==> src/rtl/fft_sdf_stage.sv <==
// fft_sdf_stage: one radix-2 single-path delay-feedback (SDF) FFT stage.
// Each frame is 2*DELAY accepted samples. The first DELAY samples of a
// frame fill the feedback delay line and push out the previous frame's
// stored differences, which the downstream twiddle multiplier rotates.
// The last DELAY samples are butterflied against the delay-line head.
// The half-sum is emitted. The half-difference is stored for the next frame.
// Optional feature: define FFT_SDF_ROUND_EN to round the halved sums and
// differences, with positive saturation. The default build truncates.
//
// Handshake: there is no backpressure. in_valid qualifies in_data on the
// cycle it is high. All state advances only on accepted samples. out_valid
// qualifies out_data/tw_en/tw_idx exactly one cycle after acceptance.
module fft_sdf_stage #(
  parameter int DELAY = 4,
  parameter int TW_W  = 2
) (
  input  logic            clk,
  input  logic            rst,
  input  logic            in_valid,
  input  logic [23:0]     in_data,
  output logic            out_valid,
  output logic [23:0]     out_data,
  output logic            tw_en,
  output logic [TW_W-1:0] tw_idx
);

  localparam int CW = TW_W + 1;

  // Frame position. The top bit set means butterfly phase.
  logic [CW-1:0]   cnt;
  logic            primed;
  logic [23:0]     mem [DELAY];

  logic [TW_W-1:0] addr;
  logic            fill;
  logic [23:0]     head;

  assign addr = cnt[TW_W-1:0];
  assign fill = ~cnt[TW_W];
  assign head = mem[addr];

  // 13-bit full-precision sum and difference per component.
  logic signed [12:0] sum_re, sum_im, dif_re, dif_im;
  logic [11:0]        sum_re_h, sum_im_h, dif_re_h, dif_im_h;

  assign sum_re = {head[23], head[23:12]} + {in_data[23], in_data[23:12]};
  assign sum_im = {head[11], head[11:0]}  + {in_data[11], in_data[11:0]};
  assign dif_re = {head[23], head[23:12]} - {in_data[23], in_data[23:12]};
  assign dif_im = {head[11], head[11:0]}  - {in_data[11], in_data[11:0]};

`ifdef FFT_SDF_ROUND_EN
  // (s+1)>>>1 equals (s>>>1) plus the dropped LSB. Only s>>>1 == +2047
  // with the LSB set can overflow, and that case saturates to +2047.
  assign sum_re_h = (sum_re[12:1] == 12'h7FF && sum_re[0]) ? 12'h7FF
                  : sum_re[12:1] + {11'd0, sum_re[0]};
  assign sum_im_h = (sum_im[12:1] == 12'h7FF && sum_im[0]) ? 12'h7FF
                  : sum_im[12:1] + {11'd0, sum_im[0]};
  assign dif_re_h = (dif_re[12:1] == 12'h7FF && dif_re[0]) ? 12'h7FF
                  : dif_re[12:1] + {11'd0, dif_re[0]};
  assign dif_im_h = (dif_im[12:1] == 12'h7FF && dif_im[0]) ? 12'h7FF
                  : dif_im[12:1] + {11'd0, dif_im[0]};
`else
  // Plain arithmetic shift. A 13-bit value halved always fits in 12 bits.
  assign sum_re_h = sum_re[12:1];
  assign sum_im_h = sum_im[12:1];
  assign dif_re_h = dif_re[12:1];
  assign dif_im_h = dif_im[12:1];
  logic unused_lsbs;
  assign unused_lsbs = ^{sum_re[0], sum_im[0], dif_re[0], dif_im[0]};
`endif

  // Delay line: the slot for this frame position receives the raw sample
  // in the fill phase and the half-difference in the butterfly phase.
  // This line is never reset.
  always_ff @(posedge clk) begin
    if (!rst && in_valid) begin
      mem[addr] <= fill ? in_data : {dif_re_h, dif_im_h};
    end
  end

  // Frame counter, primed flag and registered outputs.
  always_ff @(posedge clk) begin
    if (rst) begin
      cnt       <= '0;
      primed    <= 1'b0;
      out_valid <= 1'b0;
      out_data  <= '0;
      tw_en     <= 1'b0;
      tw_idx    <= '0;
    end else if (in_valid) begin
      cnt <= cnt + 1'b1;
      if (&cnt) begin
        primed <= 1'b1;
      end
      if (fill) begin
        out_valid <= primed;
        out_data  <= head;
        tw_en     <= 1'b1;
        tw_idx    <= addr;
      end else begin
        out_valid <= 1'b1;
        out_data  <= {sum_re_h, sum_im_h};
        tw_en     <= 1'b0;
        tw_idx    <= '0;
      end
    end else begin
      out_valid <= 1'b0;
    end
  end

endmodule

==> config.mk <==
export PLATFORM = asap7
export DESIGN_NAME = fft_sdf_stage
export DESIGN_NICKNAME = d
export VERILOG_FILES = /design/src/rtl/fft_sdf_stage.sv
export SDC_FILE = /design/constraint.sdc
export NUM_CORES = 1
export LEC_CHECK = 0
export CORE_MARGIN = 1
export CORE_UTILIZATION = 58
export CORNER = WC
export CTS_BUF_LIST = BUFx16f_ASAP7_75t_R
export CTS_CLUSTER_SIZE = 40
export DETAILED_ROUTE_END_ITERATION = 6
export DONT_BUFFER_PORTS = 1
export PLACE_DENSITY = 0.79
export SLEW_MARGIN = 10
export SYNTH_ARGS = -nofsm -noshare
export SYNTH_HDL_FRONTEND = slang
export SYNTH_SLANG_ARGS = --single-unit
==> constraint.sdc <==
# times in ps, capacitances in fF
create_clock -name clk -period 770 [get_ports clk]
set_input_delay 38.5 -clock clk [delete_from_list [all_inputs] [get_ports clk]]
set_output_delay 38.5 -clock clk [all_outputs]
set_load 0.5 [all_outputs]
# Word level (Yosys, flattened, before mapping)
# Memory sizes are Yosys's and may differ from the RTL's. A register that Yosys moved wholly into a read port is not among the register bits.
# Index checks and enable logic that the tools add are counted.
# W data, S select, Z words.
# word_totals
register_bits	32
output_inout_bits	28
mem_count	1
mem_bits_rw	96
word_cells	26
# mem_list
name	words	width	rd	rd_clocked_by_memory_dff	write_ports	line	source
mem	4	24	1	1	1	32	logic [23:0] mem [DELAY];
# op_classes
add_sub_neg	5
reduce_logical	4
n_bitwise	1
n_mux	9
# op_table
op	count
$mux W24	2
$add A12 B12 Y13	2
$sub A12 B12 Y13	2
$mux W2	3
$mux W1	4
$reduce_and A4 Y1	1
$add A3 B1 Y3 const B	1
$reduce_or A2 Y1	1
$logic_and A1 B1 Y1	1
$logic_not A1 Y1	1
$not A1 Y1	1

# Logic depth before layout (Yosys ltp)
# Gate-level depths: netlist of the first run.
# depth
word_depth	4
depth_mapped	18

# Worst setup path before layout of the first run
# OpenSTA, ideal clock, no wires.
# synth_path
path_kind	reg2reg
start	reg (tool-made name)
end	reg out_data[22]
stages_incl_launch_ff	18
setup_ps	27.6
arrival_ps	761.1
synth_period_minus_slack_ps	788.7
setup_slack_ps	-18.7
cell_sequence	DFFHQNx1 BUFx12f BUFx2 OA211x2 BUFx2 OR2x2 MAJx2 MAJx2 MAJx2 AOI21x1 MAJx2 MAJx2 FAx1 NOR2x1 AO21x1 NAND2x1 OA211x2 BUFx2
# synth_lines
element	line	source
end signal: assignment	102	out_data <= {sum_re_h, sum_im_h};
end: declaration	22	output logic [23:0] out_data,

==> results of run 1 <==
flip-flops by register name (all words and copies together) (netlist names), named ones only:
signal,flops
tw_idx,2
tw_en,1
out_valid,1
mem,96
out_data,24
cnt,3
primed,1
through the flow:
| step | utilization, % | setup WS [ps] | power, uW |
|---|---|---|---|
| 3_5_place_dp | 59.4 | -1.26 | 536 |
| 5_1_grt | 65.1 | -19.2 | 802 |
| 6_report | 65.1 | -8.53 | 781 |
| 2_1_floorplan | - | -0.429 | 511 |
| 3_3_place_gp | 59.4 | 7.18 | 533 |
| 4_1_cts | 63.8 | -2.28 | 773 |
per-layer routing:
metal | wire length (um) | share of wire, %
M7 | 0 | 0
M6 | 0 | 0
M5 | 61 | 2.1
M4 | 359 | 13
M3 | 1360 | 48
M2 | 1060 | 37
synthesized netlist by cell type:
master	count
BUFx3	6
AND3x1	13
OA211x2	45
AOI21x1	19
OAI21x1	13
OAI22x1	5
AOI22x1	5
AND4x1	12
XOR2x2	9
BUFx8	1
AO221x1	9
NOR3x1	1
BUFx4f	3
BUFx6f	1
AO211x2	18
AO33x2	2
DFFHQNx1	130
BUFx2	70
XNOR2x2	31
OR5x1	1
AND5x1	3
NAND2x1	88
OR3x1	38
OA21x2	70
INVx2	1
AO31x2	4
AND2x2	79
AO22x1	2
INVx1	91
AO21x1	110
NOR2x1	65
INVx4	1
BUFx12f	2
AO32x1	10
MAJx2	35
AOI211x1	19
XNOR2x1	4
OA31x2	6
OR2x2	24
OA33x2	1
OA22x2	4
FAx1	8
NAND3x1	4
critical path, delay by kind of cell, from the launching register on:
kind / cells / cell delay, ps
DFF: 1 / 121
AOI/OAI and AO/OA: 7 / 342
and+or+nand+nor: 2 / 102
xor gates and xnor gates: 1 / 34
buffers and inverters: 2 / 73
adders and majority gates: 1 / 76
where the power goes:
part / total, uW / internal (uW) / switching (uW)
logic: 300 / 167 / 132
registers: 245 / 220 / 25.2
clock network: 236 / 153 / 83.1
worst paths after layout:
kind | end | cells after the start
worst max-delay path | mem[1][9]$_DFFE_PP_ | 13
worst max register to register | mem[1][9]$_DFFE_PP_ | 13
worst min register to register | mem[3][21]$_DFFE_PP_ | 1
worst min-delay path | mem[0][0]$_DFFE_PP_ | 2
kinds of logic after synthesis:
| family | after synthesis | synth area share [%] |
|---|---|---|
| AOI/OAI and AO/OA | 342 | 30.8 |
| xor gates and xnor gates | 44 | 5.38 |
| adders and majority gates | 43 | 4.71 |
| buffers and inverters | 176 | 8.28 |
| DFF | 130 | 28.7 |
| and+or+nand+nor | 328 | 22.2 |
layout by cell type (no fill, tap or decap), types with 21 or more instances in the layout:
master,netlist,layout
BUFx16f,0,21
BUFx2,70,61
OR3x1,38,38
AO21x1,110,106
OR2x2,24,24
OA21x2,70,70
XNOR2x2,31,31
MAJx2,35,35
NAND2x1,88,87
DFFHQNx1,130,127
NOR2x1,65,65
INVx1,91,90
AND2x2,79,79
OA211x2,45,45
repair_timing:
action | CTS | global route
endpoints found under the setup margin | 5 | 32
resized for setup | 2 | 29
hold buffers | 8 | 2
pin swaps | 2 | 24
setup buffers | 3 | 19
gates cloned | 0 | 3
hold endpoints to repair | 31 | 2
layout make-up:
class                           count  area [um2]
Clock buffer                       21        6.74
Clock inverter                     11        2.19
Fill cell                        1025        78.1
Inverter                           93        4.17
Multi-Input combinational cell    757        83.6
Sequential cell                   130        38.0
Tap cell                          110        3.21
Timing Repair Buffer               85        7.76
==> metrics.txt, run 1 <==
outcome finished, violations left; failing checks negative setup slack; final hold slack 4.34 ps; fin. max-slew vios 0; DRT Wirelength 2.84 mm; worst slew pin tran between 200 and 300 ps; CTS buffer count 17; # setup viols final 10; RSZ-0062 raised after global routing yes; Avg Cell Area, Syn 0.124 um2; Critical Path Slowest Stage Cell DFFHQNx3; Starting Density 59.1%; Mapped Nets 1,098; P per Cell Area 5370 mW/mm2; FF-to-FF setup slack -9 ps; fin worst setup slack -8.53 ps; Final Non-Filler Cells 1,207; row cnt 55; kind of critical path flip-flop to flip-flop; yosys warns 1; fmax between 1000 and 1500 MHz; post-route cell area 146 um2; LEAKAGE 1.64 uW; vias 9,602; NumNets Final about 1,100; #FFs+latches synth 130; skew final approximately 10 ps; M2 usage between 20% and 30%; Final ANT Viol Nets 0; fraction of layout cells with a size suffix above 1 41.7%; clock-pin slew of the registers on the worst-case setup and hold paths 18 ps; placed inst area 133 um2; global-route wire length before repair between 4 and 5 mm; Detail Placement HPWL ~2 mm; area added between synthesis and finish 10.1%; Die H 17.1 um; CTS max path bufs 2; Synth area leader DFFHQNx1; gr usage total 11.4%; Antenna Cells 0; core area 224 um2; # DRC 0; Syn Inst Count 1,063; Min Clock Period, post-route 779 ps; Synth Cell Area ~130 um2; Arr. time, crit path 838 ps; critical path fanouts, max 8; CP startpoint kind flip-flop; number of global-route vias before repair 8,322; num ports 55; M4 usage about 3.9%; worst-skew pair later-pin latency 85 ps; maximum VDD drop 2.70 mV; grt ovf 0; Critical Path RT 829 ps; CP cell instances BUFx3, BUFx12f, OA211x2, OR3x1, FAx1, NAND2x1, OAI21x1, OA22x2, AOI211x1, AO33x2, OA31x2, XNOR2x1, OA21x2; post-synth cell types 43; GRT busiest layer M2; CTS Root Cell BUFx16f; post-route setup TNS -62.8 ps; Worst Hold Launch in_data[0]; largest net degree at the start of global routing 53; DR WL/cell 2.35 um; Crit. End Element flip-flop; dominant cells by area after synthesis DFFHQNx1 (29%), AO21x1 (7.3%), NAND2x1 (5.8%); GR Layer Usage M3 22.5%; Post-Place Cells 1,140; H-tree levels 4; Critical Path Max Stage Delay 121 ps; Initial DRT Pass Iterations 4; die width 17.1 um; Synth top area share 28.7%; CTS tree done; Final Cycle Share 101%; die area 292 um2; Final Hold Viols 0; drt initial violations roughly 260; Num Clock Sinks 130; min-delay worst type input port to flip-flop; Slew headroom 14.3%; Max Cap Viol 0; via/cell ratio around 8; PortBufs 0; sequential fraction of the synthesis area 28.7%; GPL Wtd Cong 0.593
No activity file was read; power rests on OpenSTA's default activity.
==> inputs of run 2 (changes only) <==
--- a/config.mk
+++ b/config.mk
@@ -5,6 +5,7 @@
 export SDC_FILE = /design/constraint.sdc
 export NUM_CORES = 1
 export LEC_CHECK = 0
+export ABC_AREA = 1
 export CORE_MARGIN = 1
 export CORE_UTILIZATION = 58
 export CORNER = WC
==> run 2 against run 1 <==
Effect of this change: the flow now finishes without violations; core utilization is 0.92 points lower; critical endpoint is now mem[1][22]$_DFFE_PP_; final cell count is 7.6% higher; register-to-register slack better by 24 ps; first-iteration DRC count is 69% lower.
==> metrics.txt, run 2 <==
outcome finished clean; Pint 472 uW; num ports 55; Avg Cell Area, Syn 0.119 um2; gr usage total 11.6%; core area 229 um2; dominant cells by area after synthesis DFFHQNx1 (28%), AOI21x1 (13%), NOR2x1 (9.2%); fmax 1320 MHz; Final Hold Viols 0; post-synth cell types 40; # setup viols final 0; GPL Wtd Cong 0.595; number of global-route vias before repair 8,359; CTS Root Cell BUFx16f; Slew headroom 25.1%; Arr. time, crit path a little over 800 ps; fin. max-slew vios 0; clock power share approximately 30%; Min Clock Period, post-route 755 ps; critical path fanouts, max 7; Detail Placement HPWL 2.06 mm; DR WL/cell approximately 2.2 um; final hold slack 3.96 ps; Max Cap Viol 0; clock-pin slew of the registers on the worst-case setup and hold paths 18 ps; Crit. End Element flip-flop; Antenna Cells 0; sequential fraction of the synthesis area 28.2%; Num Clock Sinks 130; Synth area leader DFFHQNx1; yosys warns 1; Largest Register mem; Synth top area share 28.2%; kind of critical path flip-flop to flip-flop; post-route setup TNS 0 ps; H-tree levels 4; area added between synthesis and finish 9.56%; largest net degree at the start of global routing 33; leading cell types by count after synthesis AOI21x1 (147), INVx1 (145), NOR2x1 (141); die width about 17 um; number of flip-flops in the largest register between 90 and 100; global-route wire length before repair 4.41 mm; CTS max path bufs 2; PortBufs 0; part of the power in combinational logic 37.4%; M4 wire length 356 um; Seq pwr share 32.3%; Syn Inst Count between 1,000 and 1,500; DRT Wirelength approximately 2.9 mm; top-count cell post-synth AOI21x1; skew final 13.0 ps; Critical Path RT 820 ps; min-delay worst type input port to flip-flop; Starting Density 58.6%; M2 wire length 1.13 mm; Final ANT Viol Nets 0; async set-or-reset flop fraction in the synthesized netlist 0%; PnR Total Power approximately 720 uW; most common cell after layout, fill and taps aside AOI21x1; Regs by FF count mem (96), out_data (24), cnt (3); fin worst setup slack 15.0 ps; Filler cells 1,088; vias 9,606; die area between 200 and 300 um2; Initial DRT Pass Iterations 4; row cnt 56; Final Cycle Share 98.1%; Net Sw Frac approximately a third; #FFs+latches synth 130; placed inst area around 140 um2; Die H 17.2 um; Post-Place Worst Slack 9.92 ps; NumNets Final 1,210; Switching Power 251 uW; Most used DFF post-synth DFFHQNx1; worst-skew pair later-pin latency 88 ps; maximum VDD drop 2.61 mV; fraction of layout cells with a size suffix above 1 between 20 and 30%; CTS buffer count 17; worst slew pin tran approximately 240 ps; LEAKAGE 1.65 uW; P per Cell Area 4920 mW/mm2; # DRC 0; most frequent cells in the layout AOI21x1 (147), NOR2x1 (141), INVx1 (139), DFFHQNx1 (127), AND2x2 (110); via/cell ratio 7.39; CTS tree done; RSZ-0062 raised after global routing yes; Mapped Nets around 1,200; CP startpoint kind flip-flop; wire length on M3 1.32 mm; post-route cell area 147 um2; drt initial violations 80; grt ovf 0; Synth Cell Area 134 um2
## run 2: cell types whose count changed in the layout (fill, tap and decap cells not counted), sizes merged, moves of 24 or more
cell   change
AND2      +33
OA211     -41
OA21      -31
AOI21    +128
XNOR2     -34
NOR2      +86
OR3       -37
AO21      -39
INV       +66
OAI21     +77
MAJ       -24
## run 2: final timing paths
| kind | from | end | slack, ps | cells past startpoint |
|---|---|---|---|---|
| setup reg to reg | flip-flop | mem[1][22]$_DFFE_PP_ | 15 | 15 |
| hold / removal | in_data[11] | out_data[10]$_SDFFE_PP0P_ | 4 | 2 |
| setup / recovery | flip-flop | mem[1][22]$_DFFE_PP_ | 15 | 15 |
| hold reg to reg | mem[0][10]$_DFFE_PP_ | mem[0][10]$_DFFE_PP_ | 77 | 1 |
## run 2: kinds of logic (layout without fill, tap and decap cells)
kind of cell | Yosys count | in the layout | synth area share [%]
compound gates | 381 | 381 | 32.1
simple gates | 374 | 374 | 26.1
buf+inv | 208 | 266 | 9.26
flops | 130 | 130 | 28.2
fa+ha+maj | 19 | 19 | 2.29
xor+xnor | 17 | 17 | 2.07
## run 2: area by class of cell
class	instances	area, um2	area share, %
repair buffers	80	6.82	4.64
flip-flops and latches	130	38.0	25.8
clock buffers	19	6.09	4.14
inverters	154	7.12	4.83
clock inverters	12	1.36	0.921
repair inverters	1	0.321	0.218
multi-input cells	791	84.2	57.2
well taps	112	3.27	2.22
## run 2: layer usage
metal | vias up | share of wire (%) | track usage (%)
M5 | 2 | 3.2 | 2.84
M2 | 5213 | 39 | 29.6
M7 | - | 0 | 0
M3 | 615 | 46 | 21.9
M6 | 0 | 0.034 | 0
M1 | 3709 | - | -
M4 | 67 | 12 | 2.25
## run 2: timing repair
item / CTS / global route
pin swaps: 1 / 21
hold buffers: 8 / 0
hold endpoints to repair: 42 / 0
setup endpoints to repair: 3 / 10
setup buffers: 0 / 38
resized for setup: 1 / 23
cloned: 0 / 3
## run 2: through the flow
step	cells	utilization (%)
final	1299	64.2
after global routing	1299	64.2
after CTS	1259	62.4
after detailed placement	1220	58.9
after global placement	1220	58.9
after floorplan	1129	-
## run 2: worst max-delay path, cell delays in order (launching register included)
cell,delay (ps)
DFFHQNx3,148
BUFx12f,48
BUFx2,31
OAI21x1,19
NOR2x1,42
OAI21x1,50
AND2x2,43
AOI21x1,27
OAI21x1,36
AOI21x1,24
AO21x1,37
OA21x2,30
FAx1,75
AOI21x1,45
AND2x2,45
AOI21x1,20
## run 2: power groups by stage
stage | combinational [uW] | clock [uW] | sequential, uW
final | 271 | 220 | 234
after global routing | 284 | 226 | 236
after CTS | 259 | 220 | 234
after detailed placement | 256 | 0 | 237
after global placement | 253 | 0 | 237
after floorplan | 234 | 0 | 235
==> inputs of run 3 (changes only) <==
--- a/config.mk
+++ b/config.mk
@@ -13,6 +13,8 @@
 export CTS_CLUSTER_SIZE = 40
 export DETAILED_ROUTE_END_ITERATION = 6
 export DONT_BUFFER_PORTS = 1
+export GPL_TIMING_DRIVEN = 0
+export HOLD_SLACK_MARGIN = 8.0
 export PLACE_DENSITY = 0.79
 export SLEW_MARGIN = 10
 export SYNTH_ARGS = -nofsm -noshare
==> run 3 against run 2 <==
Effect of this change: critical path depth up 2; highest routed layer is now M5; maximum frequency up 2.1%; non-clock buffer count up 35; sequential power about the same; flip-flop and latch count unchanged; die area unchanged; routed wire length up 4.7%; first-iteration DRC count up 73%; worst setup slack better by 15 ps; largest power group unchanged.
==> metrics.txt, run 3 (same netlist as run 2, synthesis figures left out) <==
placed inst area 138 um2; via/cell ratio ~7.3; Crit. End Element flip-flop; largest net degree at the start of global routing 17; num ports 55; min-delay worst type input port to flip-flop; drt initial violations 138; fin worst setup slack 30.5 ps; # setup viols final 0; Initial DRT Pass Iterations 3; DRT Wirelength 3.04 mm; row cnt 56; Min Clock Period, post-route between 700 and 800 ps; Final Cycle Share between 90% and 100%; Filler cells between 1,000 and 1,500; maximum VDD drop 2.77 mV; area added between synthesis and finish 11.9%; most frequent cells in the layout AOI21x1 (147), INVx1 (143), NOR2x1 (140), DFFHQNx1 (130), AND2x2 (111); CTS buffer count 17; kind of critical path flip-flop to flip-flop; Post-Place Worst Slack -9.29 ps; worst slew pin tran approximately 180 ps; NumNets Final around 1,200; gr usage total 12.4%; DR WL/cell 2.28 um; LEAKAGE 1.70 uW; vias 9,733; Worst Hold Launch in_data[20]; post-route setup TNS 0 ps; worst-skew pair later-pin latency 86 ps; grt ovf 0; fin. max-slew vios 0; clock-pin slew of the registers on the worst-case setup and hold paths 19 ps; Largest Register mem; Regs by FF count mem (96), out_data (24), cnt (3); Num Clock Sinks 130; fmax 1350 MHz; number of flip-flops in the largest register 96; CTS tree done; die width 17.2 um; PortBufs 0; CTS Root Cell BUFx16f; fraction of layout cells with a size suffix above 1 31.0%; Arr. time, crit path 798 ps; most common cell after layout, fill and taps aside AOI21x1; skew final 11.5 ps; H-tree levels 4; CTS max path bufs 2; Starting Density slightly below 60%; core area ~230 um2; Max Cap Viol 0; Slew headroom 45.0%; global-route wire length before repair 4.61 mm; P per Cell Area around 4800 mW/mm2; die area 296 um2; # DRC 0; RSZ-0062 raised after global routing yes; Detail Placement HPWL between 2 and 2.5 mm; Final Hold Viols 0; number of global-route vias before repair ~8,500; Critical Path RT a little over 800 ps; post-route cell area 150 um2; critical path fanouts, max 10; outcome finished clean; Antenna Cells 0; Die H between 15 and 20 um; Final ANT Viol Nets 0; GPL Wtd Cong 0.593; CP startpoint kind flip-flop
[run 3: changes by cell type in the layout (fill, tap and decap cells not counted), sizes merged]
cell     before  now
BUF          99  133
CKINVDC       2    3
INV         165  164
[run 3: through the flow]
step           std cells  power (uW)  utilization (%)  hold WS, ps
5_1_grt             1333         746             65.5         9.36
3_5_place_dp        1241         495             60.0         77.7
2_1_floorplan       1129         468                -         73.8
6_report            1333         725             65.5         9.66
4_1_cts             1287         710             63.8         11.6
3_3_place_gp        1241         492             60.0         76.4
[run 3: critical path, cell delays in order (launching register included)]
cell	delay, ps
DFFHQNx1	89
BUFx6f	45
INVx4	23
BUFx4f	49
OAI21x1	38
BUFx6f	36
NAND3x1	36
NAND2x2	32
AOI21x1	34
OAI21x1	33
AOI21x1	27
AO21x1	32
OA21x2	37
FAx1	64
NOR2x1	25
AO21x2	50
AND2x2	38
AOI21x1	17
[run 3: cell type report]
type,count,area [um2],share of cell area [%]
multi-input cells,791,84.5,56.2
plain buffers,54,5.39,3.59
repair buffers,61,4.61,3.06
clock inverters,13,1.85,1.23
inverters,154,7.06,4.69
flip-flops and latches,130,37.9,25.2
well taps,112,3.27,2.17
clock buffers,18,5.77,3.84
[run 3: per-layer routing]
layer  vias up  global-route usage (%)  wire [um]
M1        3776                       -          -
M4          64                    3.50        380
M3         583                    25.0       1490
M5           0                    2.72         75
M6           0                       0          0
M7           -                       0          0
M2        5310                    29.0       1090
[run 3: power breakdown]
| part | switching, uW | total, uW | internal, uW | leakage (uW) |
|---|---|---|---|---|
| clock network | 82.6 | 215 | 132 | 0.147 |
| logic | 154 | 277 | 122 | 1.15 |
| registers | 17.6 | 232 | 214 | 0.402 |
| total | 254 | 725 | 469 | 1.70 |
[run 3: worst paths after layout]
| path | slack, ps | to | cells past startpoint |
|---|---|---|---|
| max | 30 | mem[0][10]$_DFFE_PP_ | 17 |
| min | 10 | mem[3][20]$_DFFE_PP_ | 3 |
| max reg2reg | 30 | mem[0][10]$_DFFE_PP_ | 17 |
| min reg2reg | 78 | mem[2][10]$_DFFE_PP_ | 1 |
[run 3: timing repair]
| action | CTS | global route |
|---|---|---|
| hold endpoints to repair | 28 | 0 |
| hold buffers | 11 | 0 |
| setup endpoints to repair | 6 | 8 |
| pin swaps | 3 | 23 |
| setup buffers | 4 | 46 |
| resized for setup | 1 | 12 |
